## src/rtl/multicycle_control_unit.sv

```systemverilog
// Multi-cycle sequencer for the RV32 datapath: fetch/decode/execute/memory/writeback
// with req/ready memory handshakes, sticky traps and a retired-instruction counter.
module multicycle_control_unit #(
   parameter int XLEN        = 32,
   parameter int MEM_TIMEOUT = 16,
   parameter int LINK_EN     = 1,
   parameter int CNT_W       = 32
) (
   input  logic             clk,
   input  logic             rst,
   input  logic [31:0]      instruction,
   input  logic             alu_zero,
   input  logic             imem_ready,
   input  logic             dmem_ready,
   output logic             imem_req,
   output logic             dmem_req,
   output logic             ir_wr,
   output logic             pc_wr,
   output logic [1:0]       pc_src,
   output logic [1:0]       alu_op,
   output logic             alu_src,
   output logic             reg_wr,
   output logic             mem_reg,
   output logic             wb_link,
   output logic             mem_rd,
   output logic             mem_wr,
   output logic             illegal,
   output logic             bus_err,
   output logic [CNT_W-1:0] instret,
   output logic [3:0]       state_o
);
   // state  | meaning
   // FETCH  | request instruction, load IR on imem_ready
   // DECODE | classify opcode
   // EXEC   | R/I ALU operation
   // ADDR   | LW/SW address computation
   // MEM    | data access, SW retires here
   // WB     | register write, retire
   // BRANCH | compare and select branch target, retire
   // JUMP   | JAL target and optional link, retire
   // TRAP   | dead until reset
   typedef enum logic [3:0] {
      S_FETCH  = 4'd0,
      S_DECODE = 4'd1,
      S_EXEC   = 4'd2,
      S_ADDR   = 4'd3,
      S_MEM    = 4'd4,
      S_WB     = 4'd5,
      S_BRANCH = 4'd6,
      S_JUMP   = 4'd7,
      S_TRAP   = 4'd8
   } state_t;

   localparam logic [6:0] OP_R   = 7'b0110011;
   localparam logic [6:0] OP_I   = 7'b0010011;
   localparam logic [6:0] OP_LW  = 7'b0000011;
   localparam logic [6:0] OP_SW  = 7'b0100011;
   localparam logic [6:0] OP_BEQ = 7'b1100011;
   localparam logic [6:0] OP_JAL = 7'b1101111;
   localparam int TW = (MEM_TIMEOUT < 1) ? 1 : $clog2(MEM_TIMEOUT + 1);

   generate
      if (XLEN != 32 && XLEN != 64) begin : g_bad_xlen
         $error("multicycle_control_unit: XLEN must be 32 or 64");
      end
   endgenerate

   state_t           state, state_nx;
   logic [TW-1:0]    wait_cnt;
   logic [CNT_W-1:0] instret_q;
   logic             illegal_q, bus_err_q;
   logic             waiting, timeout_hit;
   logic             unused_instr_bits;

   wire [6:0] opcode = instruction[6:0];
   wire is_r   = (opcode == OP_R);
   wire is_i   = (opcode == OP_I);
   wire is_lw  = (opcode == OP_LW);
   wire is_sw  = (opcode == OP_SW);
   wire is_beq = (opcode == OP_BEQ);
   wire is_jal = (opcode == OP_JAL);

   assign unused_instr_bits = ^instruction[31:7];

   // Counter tracks consecutive low-ready cycles; any non-waiting cycle clears it,
   // so it is always zero on entry to FETCH or MEM.
   assign waiting     = ((state == S_FETCH) && !imem_ready) || ((state == S_MEM) && !dmem_ready);
   assign timeout_hit = (MEM_TIMEOUT > 0) && (wait_cnt == TW'(MEM_TIMEOUT));

   always_ff @(posedge clk) begin
      if (rst) begin
         state     <= S_FETCH;
         wait_cnt  <= '0;
         instret_q <= '0;
         illegal_q <= 1'b0;
         bus_err_q <= 1'b0;
      end else begin
         state    <= state_nx;
         wait_cnt <= waiting ? wait_cnt + 1'b1 : '0;
         if (pc_wr)
            instret_q <= instret_q + 1'b1;
         if ((state == S_DECODE) && (state_nx == S_TRAP))
            illegal_q <= 1'b1;
         if (waiting && timeout_hit)
            bus_err_q <= 1'b1;
      end
   end

   always_comb begin
      state_nx = state;
      case (state)
         S_FETCH: begin
            if (imem_ready)       state_nx = S_DECODE;
            else if (timeout_hit) state_nx = S_TRAP;
         end
         S_DECODE: begin
            if (is_r || is_i)        state_nx = S_EXEC;
            else if (is_lw || is_sw) state_nx = S_ADDR;
            else if (is_beq)         state_nx = S_BRANCH;
            else if (is_jal)         state_nx = S_JUMP;
            else                     state_nx = S_TRAP;
         end
         S_EXEC:   state_nx = S_WB;
         S_ADDR:   state_nx = S_MEM;
         S_MEM: begin
            if (dmem_ready)       state_nx = is_lw ? S_WB : S_FETCH;
            else if (timeout_hit) state_nx = S_TRAP;
         end
         S_WB, S_BRANCH, S_JUMP: state_nx = S_FETCH;
         S_TRAP:   state_nx = S_TRAP;
         default:  state_nx = S_FETCH;
      endcase
   end

   always_comb begin
      imem_req = 1'b0;
      dmem_req = 1'b0;
      ir_wr    = 1'b0;
      pc_wr    = 1'b0;
      pc_src   = 2'b00;
      alu_op   = 2'b00;
      alu_src  = 1'b0;
      reg_wr   = 1'b0;
      mem_reg  = 1'b0;
      wb_link  = 1'b0;
      mem_rd   = 1'b0;
      mem_wr   = 1'b0;
      if (!rst) begin
         case (state)
            S_FETCH: begin
               imem_req = 1'b1;
               ir_wr    = imem_ready;
            end
            S_EXEC: begin
               alu_op  = is_r ? 2'b10 : 2'b11;
               alu_src = !is_r;
            end
            S_ADDR: alu_src = 1'b1;
            S_MEM: begin
               dmem_req = 1'b1;
               mem_rd   = is_lw;
               mem_wr   = is_sw;
               alu_src  = 1'b1;
               pc_wr    = dmem_ready && is_sw;
            end
            S_WB: begin
               reg_wr  = 1'b1;
               mem_reg = is_lw;
               pc_wr   = 1'b1;
            end
            S_BRANCH: begin
               alu_op = 2'b01;
               pc_wr  = 1'b1;
               pc_src = alu_zero ? 2'b01 : 2'b00;
            end
            S_JUMP: begin
               pc_wr   = 1'b1;
               pc_src  = 2'b10;
               reg_wr  = (LINK_EN != 0);
               wb_link = (LINK_EN != 0);
            end
            default: ;
         endcase
      end
   end

   assign instret = rst ? '0 : instret_q;
   assign illegal = !rst && illegal_q;
   assign bus_err = !rst && bus_err_q;
   assign state_o = rst ? 4'd0 : state;

endmodule

```

## config.mk

```make
export PLATFORM = asap7
export DESIGN_NAME = multicycle_control_unit
export DESIGN_NICKNAME = d
export VERILOG_FILES = /design/src/rtl/multicycle_control_unit.sv
export SDC_FILE = /design/constraint.sdc
export NUM_CORES = 1
export LEC_CHECK = 0
export BUFFER_PORTS_ARGS = -buffer_cell BUFx2_ASAP7_75t_R
export CAP_MARGIN = 0
export CORE_MARGIN = 3
export CORE_UTILIZATION = 55
export CORNER = TC
export DETAILED_ROUTE_END_ITERATION = 12
export PLACE_DENSITY = 0.85
export RECOVER_POWER = 100
export SKIP_LAST_GASP = 1
export SYNTH_ARGS = -nofsm -noshare
export SYNTH_HDL_FRONTEND = slang
export SYNTH_SLANG_ARGS = --single-unit
```

## constraint.sdc

```tcl
# times in ps, capacitances in fF
create_clock -name clk -period 790 [get_ports clk]
set_clock_uncertainty 5 [all_clocks]
set_input_delay 237 -clock clk [delete_from_list [all_inputs] [get_ports clk]]
set_output_delay 237 -clock clk [all_outputs]
set_load 2 [all_outputs]
```

## asap7_excerpts/config.mk

```make
# From asap7/config.mk (excerpt)
# The design's config.mk overrides what is set with ?=.
export DONT_USE_CELLS          = *x1p*_ASAP7* *xp*_ASAP7*
export DONT_USE_CELLS          += SDF* ICG*
export PLACE_DENSITY ?= 0.60
export MIN_ROUTING_LAYER       ?= M2
export MIN_CLK_ROUTING_LAYER   ?= M4
export MAX_ROUTING_LAYER       ?= M7
```

## asap7_excerpts/tech.lef

```lef
# From asap7/lef/asap7_tech_1x_201209.lef (excerpt)
LAYER M1
  TYPE ROUTING ;
  DIRECTION VERTICAL ;
  PITCH 0.036 ;
  WIDTH 0.018 ;
END M1
LAYER M2
  TYPE ROUTING ;
  DIRECTION HORIZONTAL ;
  WIDTH 0.018 ;
  PITCH 0.045 0.036 ;
END M2
LAYER M3
  TYPE ROUTING ;
  DIRECTION VERTICAL ;
  PITCH 0.036 ;
  WIDTH 0.018 ;
END M3
LAYER M4
  TYPE ROUTING ;
  DIRECTION HORIZONTAL ;
  PITCH 0.048 ;
  WIDTH 0.024 ;
END M4
LAYER M5
  TYPE ROUTING ;
  DIRECTION VERTICAL ;
  PITCH 0.048 ;
  WIDTH 0.024 ;
END M5
LAYER M6
  TYPE ROUTING ;
  DIRECTION HORIZONTAL ;
  PITCH 0.064 ;
  WIDTH 0.032 ;
END M6
LAYER M7
  TYPE ROUTING ;
  DIRECTION VERTICAL ;
  PITCH 0.064 ;
  WIDTH 0.032 ;
  TYPE ROUTING ;
  DIRECTION VERTICAL ;
END M7
# From asap7/lef/asap7sc7p5t_28_R_1x_220121a.lef (excerpt)
SITE asap7sc7p5t
  CLASS CORE ;
  SIZE 0.054 BY 0.270 ;
END asap7sc7p5t
```

## asap7_excerpts/setRC.tcl

```tcl
# From asap7/setRC.tcl (excerpt)
# Resistance in kohm and capacitance in fF, per um of wire. Final timing uses extracted values instead.
set_layer_rc -layer M2 -resistance 4.62311E-02 -capacitance 1.84542E-01
set_layer_rc -layer M3 -resistance 3.63251E-02 -capacitance 1.53955E-01
set_layer_rc -layer M4 -resistance 2.03083E-02 -capacitance 1.89434E-01
set_layer_rc -layer M5 -resistance 1.93005E-02 -capacitance 1.71593E-01
set_layer_rc -layer M6 -resistance 1.18619E-02 -capacitance 1.76146E-01
set_layer_rc -layer M7 -resistance 1.25311E-02 -capacitance 1.47030E-01
set_wire_rc -signal -resistance 3.23151E-02 -capacitance 1.73323E-01
set_wire_rc -clock -resistance 5.13971E-02 -capacitance 1.44549E-01
```

## asap7_excerpts/cells.lib

```liberty
/* Excerpt of the cell library that the flow read, with its values unchanged. Cells: for some kinds
   of gate, the type with the most instances after synthesis of the first run. Some cells of the
   worst setup path after synthesis of the first run are included. Some of that path's arcs have
   their delay table, in full. Where several tables fit an arc's edges, the slowest sets its delay;
   tables that set no delay on this path are left out. The other tables are samples, cut to their
   first index points. All files have the units and conditions of the first. Other cells, attributes
   and tables are omitted. */
/* asap7/lib/NLDM/asap7sc7p5t_AO_RVT_TT_nldm_211120.lib.gz */
library (asap7sc7p5t_AO_RVT_TT_nldm_211120) {
  delay_model : table_lookup;
  capacitive_load_unit (1,ff);
  leakage_power_unit : "1pW";
  time_unit : "1ps";
  voltage_unit : "1V";
  input_threshold_pct_fall : 50;
  input_threshold_pct_rise : 50;
  nom_temperature : 25;
  nom_voltage : 0.7;
  output_threshold_pct_fall : 50;
  output_threshold_pct_rise : 50;
  slew_lower_threshold_pct_fall : 10;
  slew_lower_threshold_pct_rise : 10;
  slew_upper_threshold_pct_fall : 90;
  slew_upper_threshold_pct_rise : 90;
  operating_conditions (PVT_0P7V_25C) {
    process : 1;
    temperature : 25;
    voltage : 0.7;
  }
  lu_table_template (delay_template_7x7_x1) {
    variable_1 : input_net_transition;
    variable_2 : total_output_net_capacitance;
  }
  cell (AO32x1_ASAP7_75t_R) {
    area : 0.11664;
    pin (Y) {
      direction : output;
      function : "(A1 * A2 * A3) + (B1 * B2)";
      timing () {
        related_pin : "B2";
        timing_sense : positive_unate;
        timing_type : combinational;
        when : "(A1 * A2 * !A3 * B1)";
        cell_rise (delay_template_7x7_x1) {
          index_1 ("5, 10, 20, 40, 80, 160, 320");
          index_2 ("0.72, 1.44, 2.88, 5.76, 11.52, 23.04, 46.08");
          values ( \
            "22.6965, 26.6416, 33.3191, 45.265, 68.1687, 113.601, 204.324", \
            "23.8189, 27.7718, 34.4384, 46.3885, 69.2966, 114.725, 205.456", \
            "26.075, 30.023, 36.6939, 48.6538, 71.5708, 117.01, 207.738", \
            "30.0345, 34.0447, 40.776, 52.785, 75.7383, 121.17, 211.9", \
            "36.021, 40.1772, 47.0888, 59.2653, 82.3312, 127.814, 218.505", \
            "44.5226, 48.9554, 56.1078, 68.466, 91.602, 137.29, 228.046", \
            "55.4938, 60.3708, 68.0421, 80.8343, 104.246, 149.85, 240.488" \
          );
        }
      }
    }
    pin (A1) {
      direction : input;
      capacitance : 0.502399;
    }
    pin (A2) {
      direction : input;
      capacitance : 0.416872;
    }
    pin (A3) {
      direction : input;
      capacitance : 0.465327;
    }
    pin (B1) {
      direction : input;
      capacitance : 0.443051;
    }
    pin (B2) {
      direction : input;
      capacitance : 0.401133;
    }
  }
}
/* asap7/lib/NLDM/asap7sc7p5t_SEQ_RVT_TT_nldm_220123.lib */
library (asap7sc7p5t_SEQ_RVT_TT_nldm_220123) {
  power_lut_template (passive_power_template_7x1) {
    variable_1 : input_transition_time;
  }
  cell (DFFHQNx1_ASAP7_75t_R) {
    area : 0.2916;
    leakage_power () {
      value : 229.737;
    }
    pin (QN) {
      direction : output;
      function : "IQN";
    }
    pin (CLK) {
      direction : input;
      capacitance : 0.474736;
      internal_power () {
        when : "(!D * !QN)";
        fall_power (passive_power_template_7x1) {
          index_1 ("5, 10, 20");
          values ( \
            "0.573837, 0.570405, 0.564506" \
          );
        }
      }
    }
    pin (D) {
      direction : input;
      capacitance : 0.558822;
    }
    ff (IQN,IQNN) {
      clocked_on : "CLK";
      next_state : "!D";
    }
  }
}
/* asap7/lib/NLDM/asap7sc7p5t_SIMPLE_RVT_TT_nldm_211120.lib.gz */
library (asap7sc7p5t_SIMPLE_RVT_TT_nldm_211120) {
  lu_table_template (delay_template_7x7_x1) {
    variable_1 : input_net_transition;
    variable_2 : total_output_net_capacitance;
  }
  cell (AND2x2_ASAP7_75t_R) {
    area : 0.08748;
    pin (Y) {
      direction : output;
      function : "(A * B)";
      timing () {
        related_pin : "B";
        timing_sense : positive_unate;
        timing_type : combinational;
        cell_rise (delay_template_7x7_x1) {
          index_1 ("5, 10, 20, 40, 80, 160, 320");
          index_2 ("1.44, 2.88, 5.76, 11.52, 23.04, 46.08, 92.16");
          values ( \
            "19.3874, 22.9997, 29.2926, 41.028, 63.9819, 109.645, 200.823", \
            "21.042, 24.6474, 30.9179, 42.684, 65.5665, 111.298, 202.421", \
            "24.0901, 27.6689, 33.958, 45.7099, 68.6626, 114.338, 205.529", \
            "29.1856, 32.8519, 39.2134, 50.9233, 73.883, 119.549, 210.757", \
            "35.9253, 39.6315, 46.0417, 57.8838, 80.9535, 126.654, 217.862", \
            "44.7857, 48.6958, 55.1477, 66.9493, 90.0904, 136.087, 227.247", \
            "55.5272, 59.9823, 66.7524, 78.5316, 101.355, 147.208, 238.648" \
          );
        }
      }
    }
    pin (A) {
      direction : input;
      capacitance : 0.483326;
    }
    pin (B) {
      direction : input;
      capacitance : 0.526322;
    }
  }
  cell (AND3x1_ASAP7_75t_R) {
    area : 0.08748;
    leakage_power () {
      value : 100.76;
    }
    pin (Y) {
      direction : output;
      function : "(A * B * C)";
    }
    pin (A) {
      direction : input;
      capacitance : 0.589755;
    }
    pin (B) {
      direction : input;
      capacitance : 0.553015;
    }
    pin (C) {
      direction : input;
      capacitance : 0.55229;
    }
  }
  cell (NOR2x1_ASAP7_75t_R) {
    area : 0.08748;
    leakage_power () {
      value : 82.0628;
    }
    pin (Y) {
      direction : output;
      function : "(!A * !B)";
    }
    pin (A) {
      direction : input;
      capacitance : 1.00136;
    }
    pin (B) {
      direction : input;
      capacitance : 1.01718;
    }
  }
  cell (OR3x1_ASAP7_75t_R) {
    area : 0.08748;
    leakage_power () {
      value : 98.7865;
    }
    pin (Y) {
      direction : output;
      function : "(A) + (B) + (C)";
    }
    pin (A) {
      direction : input;
      capacitance : 0.591509;
    }
    pin (B) {
      direction : input;
      capacitance : 0.553062;
    }
    pin (C) {
      direction : input;
      capacitance : 0.553348;
    }
  }
}
```

# ---- After elaboration in Yosys (flattened, before gate mapping)
# Cells that the tools add are included.
dict set report totals {
  reg_bits 43
  latch_bits 0
  ram_bits 0
  rom_bits 0
  inputBits 37
  output_inout_bits 52
  elab_cells 80
  mem_count 0
}
dict set report classes {
  add_sub_neg 2
  mul 0
  div_mod_pow 0
  order_cmp 0
  n_eq_ne 16
  n_shift 0
  mux 37
  n_bitwise 1
  reduce_logical 19
}
# cell n
set op_table {}
lappend op_table {{32-bit by 1-bit adder with 32-bit output (second input constant)} 1}
lappend op_table {{32-bit 2-to-1 mux} 1}
lappend op_table {{4-bit 2-to-1 mux} 8}
lappend op_table {{4-bit one-hot mux with 6 select lines} 1}
lappend op_table {{1-bit 2-to-1 mux} 20}
lappend op_table {{4-bit by 3-bit == test with 1-bit output (second input constant)} 4}
lappend op_table {{7-bit by 6-bit == test with 1-bit output (second input constant)} 2}
lappend op_table {{7-bit == test (second input constant)} 2}
lappend op_table {{4-bit by 2-bit == test with 1-bit output (second input constant)} 2}
lappend op_table {{4-bit == test (second input constant)} 2}
lappend op_table {{2-bit one-hot mux with 2 select lines} 2}
lappend op_table {{7-bit by 2-bit == test with 1-bit output (second input constant)} 1}
lappend op_table {{7-bit by 5-bit == test with 1-bit output (second input constant)} 1}
lappend op_table {{1-bit logical AND} 7}
lappend op_table {{2-bit OR reduction} 3}
lappend op_table {{5-bit by 1-bit adder with 5-bit output (second input constant)} 1}
lappend op_table {{5-bit == test (second input constant)} 1}
lappend op_table {{4-bit by 1-bit == test with 1-bit output (second input constant)} 1}
lappend op_table {{1-bit logical NOT} 4}
lappend op_table {{4-bit logical NOT} 1}
lappend op_table {{2-bit 2-to-1 mux} 2}
lappend op_table {{1-bit one-hot mux with 2 select lines} 2}
lappend op_table {{1-bit logical OR} 3}
lappend op_table {{3-bit 2-to-1 mux} 1}
lappend op_table {{2 further kinds} 2}

# ---- Longest topological paths before layout
# Gate-level depths: netlist of the first run.
dict set report logic_depth {
  depth_word 8
  mapped_depth 8
  mapped_depth_nobuf 6
}

# ---- Least setup slack after synthesis of the first run
# No wires, ideal clock.
dict set report synth_timing {
  kind {input to output}
  start {input port rst}
  end {output port alu_op[0]}
  arrival_time_ps 383.9
  t_required_ps 548.0
  path_slack_ps 164.1
  cell_stages 5
  n_path_buf 1
  path_cell_list {BUFx3 -> INVx1 -> AND3x1 -> AND2x2 -> AO32x1}
}
dict set report synth_between {
  elab_chain_cells 1
}
# element line_no
set synth_lines {}
lappend synth_lines {{start, declared} 10} ;# input logic rst,
lappend synth_lines {{2-bit 2-to-1 mux} 148} ;# if (!rst) begin
lappend synth_lines {{end, declared} 20} ;# output logic [1:0] alu_op,
# Every way passes these cells.

# ---- Worst setup path after layout of the first run
dict set report layout_timing {
  start {input port rst}
  end {output port pc_wr}
}
dict set report layout_between {
  elab_chain_cells 1
}
# element line_no
set layout_lines {}
lappend layout_lines {{1-bit 2-to-1 mux} 148}
lappend layout_lines {{end, declared} 18} ;# output logic pc_wr,
# Every way passes these cells.

# ---- Cells and area after synthesis of the first run, for the excerpt's cell types
# lib_cell n total_area_um2
set synth_cells_by_type {}
lappend synth_cells_by_type {NOR2x1 45 3.937}
lappend synth_cells_by_type {DFFHQNx1 43 12.539}
lappend synth_cells_by_type {AND3x1 28 2.449}
lappend synth_cells_by_type {OR3x1 26 2.274}
lappend synth_cells_by_type {AND2x2 19 1.662}
lappend synth_cells_by_type {AO32x1 4 0.467}
lappend synth_cells_by_type {{types not in the excerpt (25)} 135 14.128}
lappend synth_cells_by_type {{all cells} 300 37.456}

# ---- Worst setup path after synthesis of the first run, arc by arc
# No wires, ideal clock.
dict set report synth_path_start {
  kind {input to output}
  input_arrival_ps 237.0
}
# lib_cell pins edge_in_out input_transition_ps load_fF cell_delay_ps out_arrival_ps
set synth_path_arcs {}
lappend synth_path_arcs {BUFx3 {A -> Y} {fall -> fall} 0.0 7.26 22.6 259.6}
lappend synth_path_arcs {INVx1 {A -> Y} {fall -> rise} 20.7 4.22 26.7 286.3}
lappend synth_path_arcs {AND3x1 {C -> Y} {rise -> rise} 40.3 2.42 37.3 323.6}
lappend synth_path_arcs {AND2x2 {B -> Y} {rise -> rise} 27.9 2.40 28.5 352.1}
lappend synth_path_arcs {AO32x1 {B2 -> Y} {rise -> rise} 16.3 2.00 31.8 383.9}
dict set report synth_capture {
  arrival_time_ps 383.9
  t_required_ps 548.0
  path_slack_ps 164.1
}

==> run summary, run 1 <==
Num CTS Buffers = 5
CORE AREA = 64.27 um^2
Crit path buffers/inverters = 4
CTS tree = built
nature of the critical path endpoint = primary output
DP HPWL = 645.4 um
via count = 2832
postcts setup bufs = 0
post-synth top area share = 33.48%
period utilisation layout = 87.80%
# rows = 29
max frequency = 1.442 GHz
pwr dens = 2826 mW/mm^2
DR WL M3 = 397 um
Max stage delay on crit path = 42 ps
M4 WL = 95 um
Sink Count = 43
first-pass GRT wire length = 1280 um
routed len/inst = 1.988 um
most used cell, CP = BUFx2
Syn Nets = 337
final hold vios = 0
main flop type after synthesis = DFFHQNx1
worst-path cell chain = BUFx2 > NOR2x1 > NAND2x1 > BUFx2 > OR2x2 > INVx1 > BUFx2
share of cells above drive strength 1 = 37.18%
Clock Tree Root = BUFx2
unrepaired setup endpoints after global routing = false
Initial Util = 58.28%
Synth Instances = 300
DR top layer = M5
Starting DRT DRC Count = 115
first-pass detailed-route iteration total = 2
Worst EP required = 548 ps
Routed WL = 821 um
max-slew violations = 0
count leader, synth = NOR2x1
clock tree buffer depth = 2
ANT nets after route = 0
vias in the first global route = 2594
WL M2 = 287 um
height of the die = 14.25 um
Placer Congestion = 0.5226
Post-synth ARST share = 0%
Synth area leader = DFFHQNx1
endpoints failing setup = 0
maximum vdd drop = 0.7873 mV
CTS clk-pin slew, worst paths = 39 ps
Max H-tree Level = 2
Synth area leaders = DFFHQNx1 (33%), NOR2x1 (11%), AND3x1 (6.5%), OR3x1 (6.1%), XOR2x2 (5.1%)
Yosys cell types = 31
Clock Latency Late Sink = 55 ps
Chip Width = 14.25 um
WP data arrival = 452 ps
synthesized flop and latch total = 43
slowest CP cell = BUFx2
setup_tns = 0 ps
post-CTS resize count = 0
Ant. Diodes = 0
status = finished clean
Ys Warns = 1
remaining global-route overflow = 0
Post-synth top cells = NOR2x1 (45), DFFHQNx1 (43), AND3x1 (28)
placed cell count = 405
Layout Cells excl Fill = 413
delay-heaviest family, CP = buffers and inverters
I/O pin cnt = 89
GRT Util Overall = 4.692%
cts hold-fix bufs = 0
Worst slew margin = 36.47%
IO buf count = 63
critical path launch point type = primary input
largest net degree at the start of global routing = 38
Max FO, Critical Path = 15
worst setup path category = in2out
die area = 203.1 um^2
Leak = 41.32 nW
area of the mapped netlist = 37.46 um^2
Seq/Total Area, Yosys = 33.48%
Area Overhead vs Synth = 16.00%
worst min path class = reg2reg
max-cap viol count = 0
Final #Nets = 391
Slew @ Worst Pin = 203.3 ps
syn_area_per_cell = 0.1249 um^2
Tmin final = 693.6 ps
DRC viols = 0
via-per-instance ratio = 6.857
==> area by class of cell <==
class	instances	area (um^2)
tap	58	1.691
timing repair buffer	66	4.811
clock buffer	8	1.079
sequential	43	12.54
inverter	11	0.4811
multi-input combinational	227	22.85
fill	364	20.82
==> stage by stage <==
stage	total power [W]	instance area, um^2	hold WS, ps	setup slack, ps	utilization [%]
6_report	0.0001228	43.45	47.37	96.39	67.60
4_1_cts	0.0001234	43.58	47.41	116.9	67.81
5_1_grt	0.0001255	43.45	47.96	89.46	67.60
3_3_place_gp	0.00007903	42.50	49.11	117.9	66.13
3_5_place_dp	0.00007921	42.50	48.42	117.4	66.13
2_1_floorplan	0.00007685	37.46	46.99	164.1	-
==> cell families (layout without fill, tap and decap cells) <==
| group | count (synthesis) | in the layout | share of synthesized area [%] |
|---|---|---|---|
| flip-flops | 43 | 43 | 33.48 |
| AO/OA/AOI/OAI | 37 | 37 | 11.44 |
| XOR/XNOR | 14 | 14 | 5.995 |
| buffers and inverters | 30 | 85 | 5.333 |
| AND/OR/NAND/NOR | 176 | 176 | 43.75 |
==> final timing paths <==
check,start,to,slack [ps],depth (start not counted)
setup / recovery,rst,pc_wr,96,7
hold / removal,illegal_q$_SDFFE_PP0P_,illegal_q$_SDFFE_PP0P_,47,1
setup reg to reg,instret_q[0]$_SDFFE_PP0P_,instret_q[24]$_SDFFE_PP0P_,448,5
hold reg to reg,illegal_q$_SDFFE_PP0P_,illegal_q$_SDFFE_PP0P_,47,1
==> per-layer routing <==
layer / GRT usage, % / vias to the layer above
M5: 1.577 / 0
M2: 9.164 / 1469
M1: - / 1158
M7: 0 / -
M3: 9.351 / 155
M4: 2.708 / 50
M6: 0 / 0
==> flip-flops by register name, indices dropped and copies added (netlist names) <==
name and flops:
bus_err_q 1, illegal_q 1, instret_q 32, state 4, wait_cnt 5
==> cells in the final DEF (no fill, tap or decap), drive strengths merged <==
master,instances
AND2,21
AND3,32
AND4,3
AND5,2
AO21,9
AO32,4
AO33,1
AOI211,1
BUF,74
DFFHQN,43
INV,11
NAND2,10
NOR2,46
NOR3,2
OA21,5
OA31,2
OAI21,15
OR2,8
OR3,26
OR4,20
OR5,6
XNOR2,2
XOR2,12
==> power breakdown <==
group / switching, W / leakage (nW) / internal [W]
combinational: 0.00000629 / 30.5 / 0.00000409
clock: 0.0000212 / 1.43 / 0.0000255
sequential: 0.00000111 / 9.42 / 0.0000646
total: 0.0000286 / 41.3 / 0.0000941
Power figures use the tool's default switching activity.
==> inputs of run 2 (changes only) <==
==> constraint.sdc (replaced) <==
# times in ps, capacitances in fF
create_clock -name clk -period 790 [get_ports clk]
set_clock_uncertainty 5 [all_clocks]
set_input_delay 79 -clock clk [delete_from_list [all_inputs] [get_ports clk]]
set_output_delay 79 -clock clk [all_outputs]
set_load 2 [all_outputs]
==> run 2 against run 1 <==
  * Routed wire length unchanged
  * Power is 4.7% lower
  * Sequential share of layout area increased by 0.19 points
  * First-iteration DRC count fell by 40%
  * Worst hold slack got worse by 0.47 ps
  * Final cell count shrank 0.48%
  * Critical endpoint unchanged
  * Highest routed layer unchanged
  * Core utilization shrank 0.43 points
  * Sequential power about the same
  * Combinational power hardly changed
  * Clock-buffer cell count fell by 2
==> run summary, run 2 (synthesis results as in run 1) <==
status = finished clean
CORE AREA = 64.27 um^2 (unchanged)
Max H-tree Level = 2 (unchanged)
unrepaired setup endpoints after global routing = false
endpoints failing setup = 0 (unchanged)
I/O pin cnt = 89 (unchanged)
via count = 2850 (+0.64%)
nature of the critical path endpoint = primary output
vias in the first global route = 2703 (+4.2%)
Sink Count = 43 (unchanged)
DRC viols = 0 (unchanged)
Tmin final = 528.7 ps (-164.9 ps)
Starting DRT DRC Count = 69 (-40%)
Most flops, register = instret_q
largest net degree at the start of global routing = 44 (+16%)
Routed WL = 821 um (unchanged)
IO buf count = 63 (unchanged)
post-CTS resize count = 0 (unchanged)
clock tree buffer depth = 2 (unchanged)
GRT Util Overall = 4.696% (about the same)
WL M2 = 277 um (-3.5%)
Final #Nets = 390 (-0.26%)
postcts setup bufs = 0 (unchanged)
Worst EP required = 706 ps (+158 ps)
CTS tree = built
Worst Setup EP = pc_wr
Clock Tree Root = BUFx2
die area = 203.1 um^2 (unchanged)
worst setup path category = in2out
Leak = 40.88 nW (-1.1%)
final hold vios = 0 (unchanged)
FF-to-FF End = instret_q[24]$_SDFFE_PP0P_
commonest non-fill, non-tap cells in the layout = BUFx2 (70), NOR2x1 (46), DFFHQNx1 (43), AND3x1 (28), OR3x1 (26)
cts hold-fix bufs = 0 (unchanged)
WP data arrival = 445 ps (-7 ps)
Placer Congestion = 0.5265 (+0.75%)
Ant. Diodes = 0 (unchanged)
Hold Slack = 46.90 ps (-0.4716 ps)
Worst R2R Path Depth = 5 (unchanged)
remaining global-route overflow = 0 (unchanged)
Max FO, Critical Path = 43 (+28)
pwr dens = 2710 mW/mm^2 (-4.1%)
Hold Crit Start = illegal_q$_SDFFE_PP0P_
Initial Util = 58.28% (unchanged)
max FFs per register = 32 (unchanged)
first-pass GRT wire length = 1287 um (+0.55%)
max-cap viol count = 0 (unchanged)
first-pass detailed-route iteration total = 3 (+1)
Filler Cells Inserted = 347 (-4.7%)
DP HPWL = 646.9 um (+0.23%)
ANT nets after route = 0 (unchanged)
Worst slew margin = 26.67% (-9.8 points)
max frequency = 1.891 GHz (+31%)
via-per-instance ratio = 6.934 (+1.1%)
reg2reg start = instret_q[0]$_SDFFE_PP0P_
Clock Latency Late Sink = 56 ps (about the same)
CTS clk-pin slew, worst paths = 39 ps (about the same)
Layout Cells excl Fill = 411 (-0.48%)
share of cells above drive strength 1 = 36.83% (-0.36 points)
R2R setup slack = 446 ps (about the same)
# rows = 29 (unchanged)
Slew @ Worst Pin = 234.6 ps (+31.36 ps)
Chip Width = 14.25 um (unchanged)
setup_tns = 0 ps (unchanged)
routed len/inst = 1.998 um (+0.49%)
period utilisation layout = 66.93% (-21 points)
M4 WL = 95 um (unchanged)
maximum vdd drop = 0.9556 mV (+21%)
worst min path class = reg2reg
Core Util, Final = 67.17% (-0.43 points)
Critical Path Source = rst
Regs by FF count = instret_q x32, wait_cnt x5, state x4
placed cell count = 404 (-0.25%)
height of the die = 14.25 um (unchanged)
PnR Total Power = 0.0001170 W (-4.7%)
DR WL M3 = 394 um (-0.76%)
Area Overhead vs Synth = 15.26%
Num CTS Buffers = 5 (unchanged)
critical path launch point type = primary input
max-slew violations = 0 (unchanged)
commonest non-fill, non-tap cell in the layout = BUFx2
==> run 2: changes by cell type in the layout (fill, tap and decap cells not counted) <==
cell	change
BUFx10	-1
BUFx2	-2
INVx3	+1
==> run 2: area by class of cell <==
class / count / area [um^2] / area share, %
inverter: 11 / 0.4811 / 1.114
timing repair buffer: 65 / 4.739 / 10.98
tap: 58 / 1.691 / 3.918
clock buffer: 6 / 0.8019 / 1.857
multi-input combinational: 227 / 22.85 / 52.92
sequential: 43 / 12.54 / 29.04
clock inverter: 1 / 0.07290 / 0.1689
==> run 2: critical path, stage by stage <==
cell	delay [ps]
BUFx2	13
BUFx2	104
NOR2x1	60
NAND2x1	71
OR2x2	52
INVx1	21
BUFx2	28
==> run 2: worst min-delay path by stage <==
stage / cells after the start / endpoint
3_3_place_gp: 1 / illegal_q$_SDFFE_PP0P_
6_report: 1 / illegal_q$_SDFFE_PP0P_
2_1_floorplan: 1 / illegal_q$_SDFFE_PP0P_
4_1_cts: 1 / illegal_q$_SDFFE_PP0P_
3_5_place_dp: 1 / illegal_q$_SDFFE_PP0P_
5_1_grt: 1 / illegal_q$_SDFFE_PP0P_
==> run 2: layer usage <==
layer  track usage (%)  share of wire [%]  vias to the layer above
M3               9.351                 48                      155
M7                   0                  0                        -
M4               2.632                 12                       47
M5               1.981                6.5                        0
M2               8.908                 34                     1493
M6                   0                  0                        0
M1                   -                  -                     1155
==> run 2: where the power goes <==
part           switching, W  leakage (nW)  internal (W)
Clock             0.0000214          1.13     0.0000195
Combinational    0.00000624          30.3    0.00000410
Sequential       0.00000110          9.42     0.0000645
Total             0.0000288          40.9     0.0000882
==> run 2: stage by stage <==
step	instance area (um^2)	setup WS [ps]
final	43.17	261.3
after global routing	43.17	245.5
after CTS	43.29	336.5
after detailed placement	42.41	336.7
after global placement	42.41	336.9
after floorplan	37.46	475.5
==> inputs of run 3 (changes only) <==
--- a/config.mk
+++ b/config.mk
@@ -8,10 +8,10 @@
 export BUFFER_PORTS_ARGS = -buffer_cell BUFx2_ASAP7_75t_R
 export CAP_MARGIN = 0
 export CORE_MARGIN = 3
-export CORE_UTILIZATION = 55
+export CORE_UTILIZATION = 48
 export CORNER = TC
 export DETAILED_ROUTE_END_ITERATION = 12
-export PLACE_DENSITY = 0.85
+export PLACE_DENSITY = 0.79
 export RECOVER_POWER = 100
 export SKIP_LAST_GASP = 1
 export SYNTH_ARGS = -nofsm -noshare
==> constraint.sdc (replaced) <==
# times in ps, capacitances in fF
create_clock -name clk -period 450 [get_ports clk]
set_clock_uncertainty 5 [all_clocks]
set_input_delay 45 -clock clk [delete_from_list [all_inputs] [get_ports clk]]
set_output_delay 45 -clock clk [all_outputs]
set_load 2 [all_outputs]
==> run 3 against run 2 <==
  * Final cell count up 1.2%
  * Register-to-register slack got worse by 340 ps
  * Clock-buffer cell count grew 1
  * Sequential share of layout area about the same
  * Via count unchanged
  * Combinational power up 74%
  * Sequential cell count did not move
  * Worst hold slack got worse by 17 ps
  * Power up 67%
  * Critical endpoint unchanged
  * Largest cell class unchanged
==> run summary, run 3 (synthesis results as in run 1) <==
Regs by FF count = instret_q x32, wait_cnt x5, state x4
clock power share = 31.7% (-3.3 points)
cell-internal power = 0.0001459 W (+65%)
Routed WL = 824 um (+0.37%)
GRT Util Overall = 4.351% (-0.35 points)
Clock Tree Root = BUFx2
Initial Util = 50.84% (-7.4 points)
commonest non-fill, non-tap cells in the layout = BUFx2 (70), NOR2x1 (46), DFFHQNx1 (43), AND3x1 (28), OR3x1 (26)
max-cap viol count = 0 (unchanged)
switching pwr = 0.00004935 W (+72%)
die area = 220.0 um^2 (+8.3%)
IO buf count = 63 (unchanged)
R2R setup slack = 104 ps (-342 ps)
Filler Cells Inserted = 431 (+24%)
first-pass GRT wire length = 1285 um (-0.16%)
Worst EP required = 400 ps (-306 ps)
commonest non-fill, non-tap cell in the layout = BUFx2
remaining global-route overflow = 0 (unchanged)
Hold Crit Start = imem_ready
Logic pwr share = 9.3% (+0.4 points)
Ant. Diodes = 0 (unchanged)
largest net degree at the start of global routing = 43 (-2.3%)
Max H-tree Level = 2 (unchanged)
WP data arrival = 339 ps (-106 ps)
hold path cells = 4 (+3)
height of the die = 14.83 um (+4.1%)
critical path launch point type = flop
post-CTS resize count = 0 (unchanged)
max frequency = 2.572 GHz
setup_tns = 0 ps (unchanged)
Chip Width = 14.83 um (+4.1%)
Max FO, Critical Path = 15 (-65%)
final hold vios = 0 (unchanged)
Clock Latency Late Sink = 55 ps (about the same)
endpoints failing setup = 0 (unchanged)
DP Worst Slack = 113.3 ps (-223.4 ps)
Leak = 40.44 nW (-1.1%)
clock tree buffer depth = 2 (unchanged)
DP HPWL = 646.3 um (about the same)
Sw Share = 25.27% (+0.69 points)
via-per-instance ratio = 6.851 (-1.2%)
reg2reg start = instret_q[1]$_SDFFE_PP0P_
period utilisation layout = 86.40%
# rows = 31 (+6.9%)
Most flops, register = instret_q
I/O pin cnt = 89 (unchanged)
share of cells above drive strength 1 = 36.72% (-0.10 points)
status = finished clean
ANT nets after route = 0 (unchanged)
CTS clk-pin slew, worst paths = 39 ps (about the same)
Worst R2R Path Depth = 5 (unchanged)
pwr dens = 4532 mW/mm^2 (+67%)
via count = 2850 (unchanged)
Sink Count = 43 (unchanged)
Final #Nets = 390 (unchanged)
routed len/inst = 1.981 um (-0.84%)
Flop pwr share = 59.0% (+2.9 points)
first-pass detailed-route iteration total = 4 (+1)
worst min path class = in2reg
CTS tree = built
Worst slew margin = 28.18% (+1.5 points)
Placer Congestion = 0.5408 (+2.7%)
maximum vdd drop = 1.425 mV (+49%)
worst setup path category = reg2out
nature of the critical path endpoint = primary output
FF-to-FF End = instret_q[24]$_SDFFE_PP0P_
vias in the first global route = 2616 (-3.2%)
final worst slack = 61.22 ps (-200.0 ps)
max-slew violations = 0 (unchanged)
CORE AREA = 73.67 um^2 (+15%)
Starting DRT DRC Count = 97 (+41%)
Hold Path End = wait_cnt[4]$_SDFF_PP0_
max FFs per register = 32 (unchanged)
unrepaired setup endpoints after global routing = false
Num CTS Buffers = 5 (unchanged)
cts hold-fix bufs = 0 (unchanged)
Tmin final = 388.8 ps
Slew @ Worst Pin = 229.8 ps (-4.821 ps)
postcts setup bufs = 0 (unchanged)
DRC viols = 0 (unchanged)
Area Overhead vs Synth = 15.06%
run 3: worst max-delay path by stage:
stage	slack (ps)	endpoint	from
final	61	pc_wr	state[0]$_SDFF_PP0_
after global routing	45	pc_wr	state[2]$_SDFF_PP0_
after CTS	78	pc_wr	state[0]$_SDFF_PP0_
after detailed placement	113	alu_op[0]	rst
after global placement	114	instret_q[17]$_SDFFE_PP0P_	instret_q[0]$_SDFFE_PP0P_
after floorplan	135	instret_q[24]$_SDFFE_PP0P_	instret_q[0]$_SDFFE_PP0P_
run 3: cell type report:
class / count / area (um^2) / share of cell area [%]
clock buffer: 7 / 0.6853 / 1.590
clock inverter: 1 / 0.07290 / 0.1691
inverter: 11 / 0.4811 / 1.116
multi-input combinational: 227 / 22.77 / 52.84
sequential: 43 / 12.54 / 29.09
tap: 62 / 1.808 / 4.195
timing repair buffer: 65 / 4.739 / 10.99
run 3: per-layer routing:
metal | up-vias | GRT usage [%] | wire (um)
M7 | - | 0 | 0
M6 | 0 | 0 | 0
M5 | 0 | 1.845 | 56
M4 | 51 | 1.956 | 68
M3 | 149 | 8.969 | 411
M2 | 1494 | 8.316 | 288
M1 | 1156 | - | -
run 3: through the flow:
step	power, W	std cells	area, um^2	util (%)	hold WS (ps)
after floorplan	0.0001349	300	37.46	-	46.99
after global placement	0.0001388	408	42.53	57.73	48.01
after detailed placement	0.0001390	408	42.53	57.73	48.52
after CTS	0.0001967	416	43.29	58.76	28.59
after global routing	0.0001997	416	43.10	58.50	28.10
final	0.0001953	416	43.10	58.50	29.62
run 3: worst max-delay path, cell delays in order, from the launching register on:
cell and delay [ps]:
DFFHQNx1 85, AND2x2 47, OA31x2 52, OR2x2 43
INVx1 24, BUFx2 28
run 3: power by group through the flow:
stage	sequential (W)	clock [W]	combinational, W
after CTS	0.000115	0.0000629	0.0000185
after global placement	0.000121	0	0.0000183
after floorplan	0.000119	0	0.0000155
final	0.000115	0.0000620	0.0000181
after global routing	0.000115	0.0000654	0.0000190
after detailed placement	0.000121	0	0.0000184
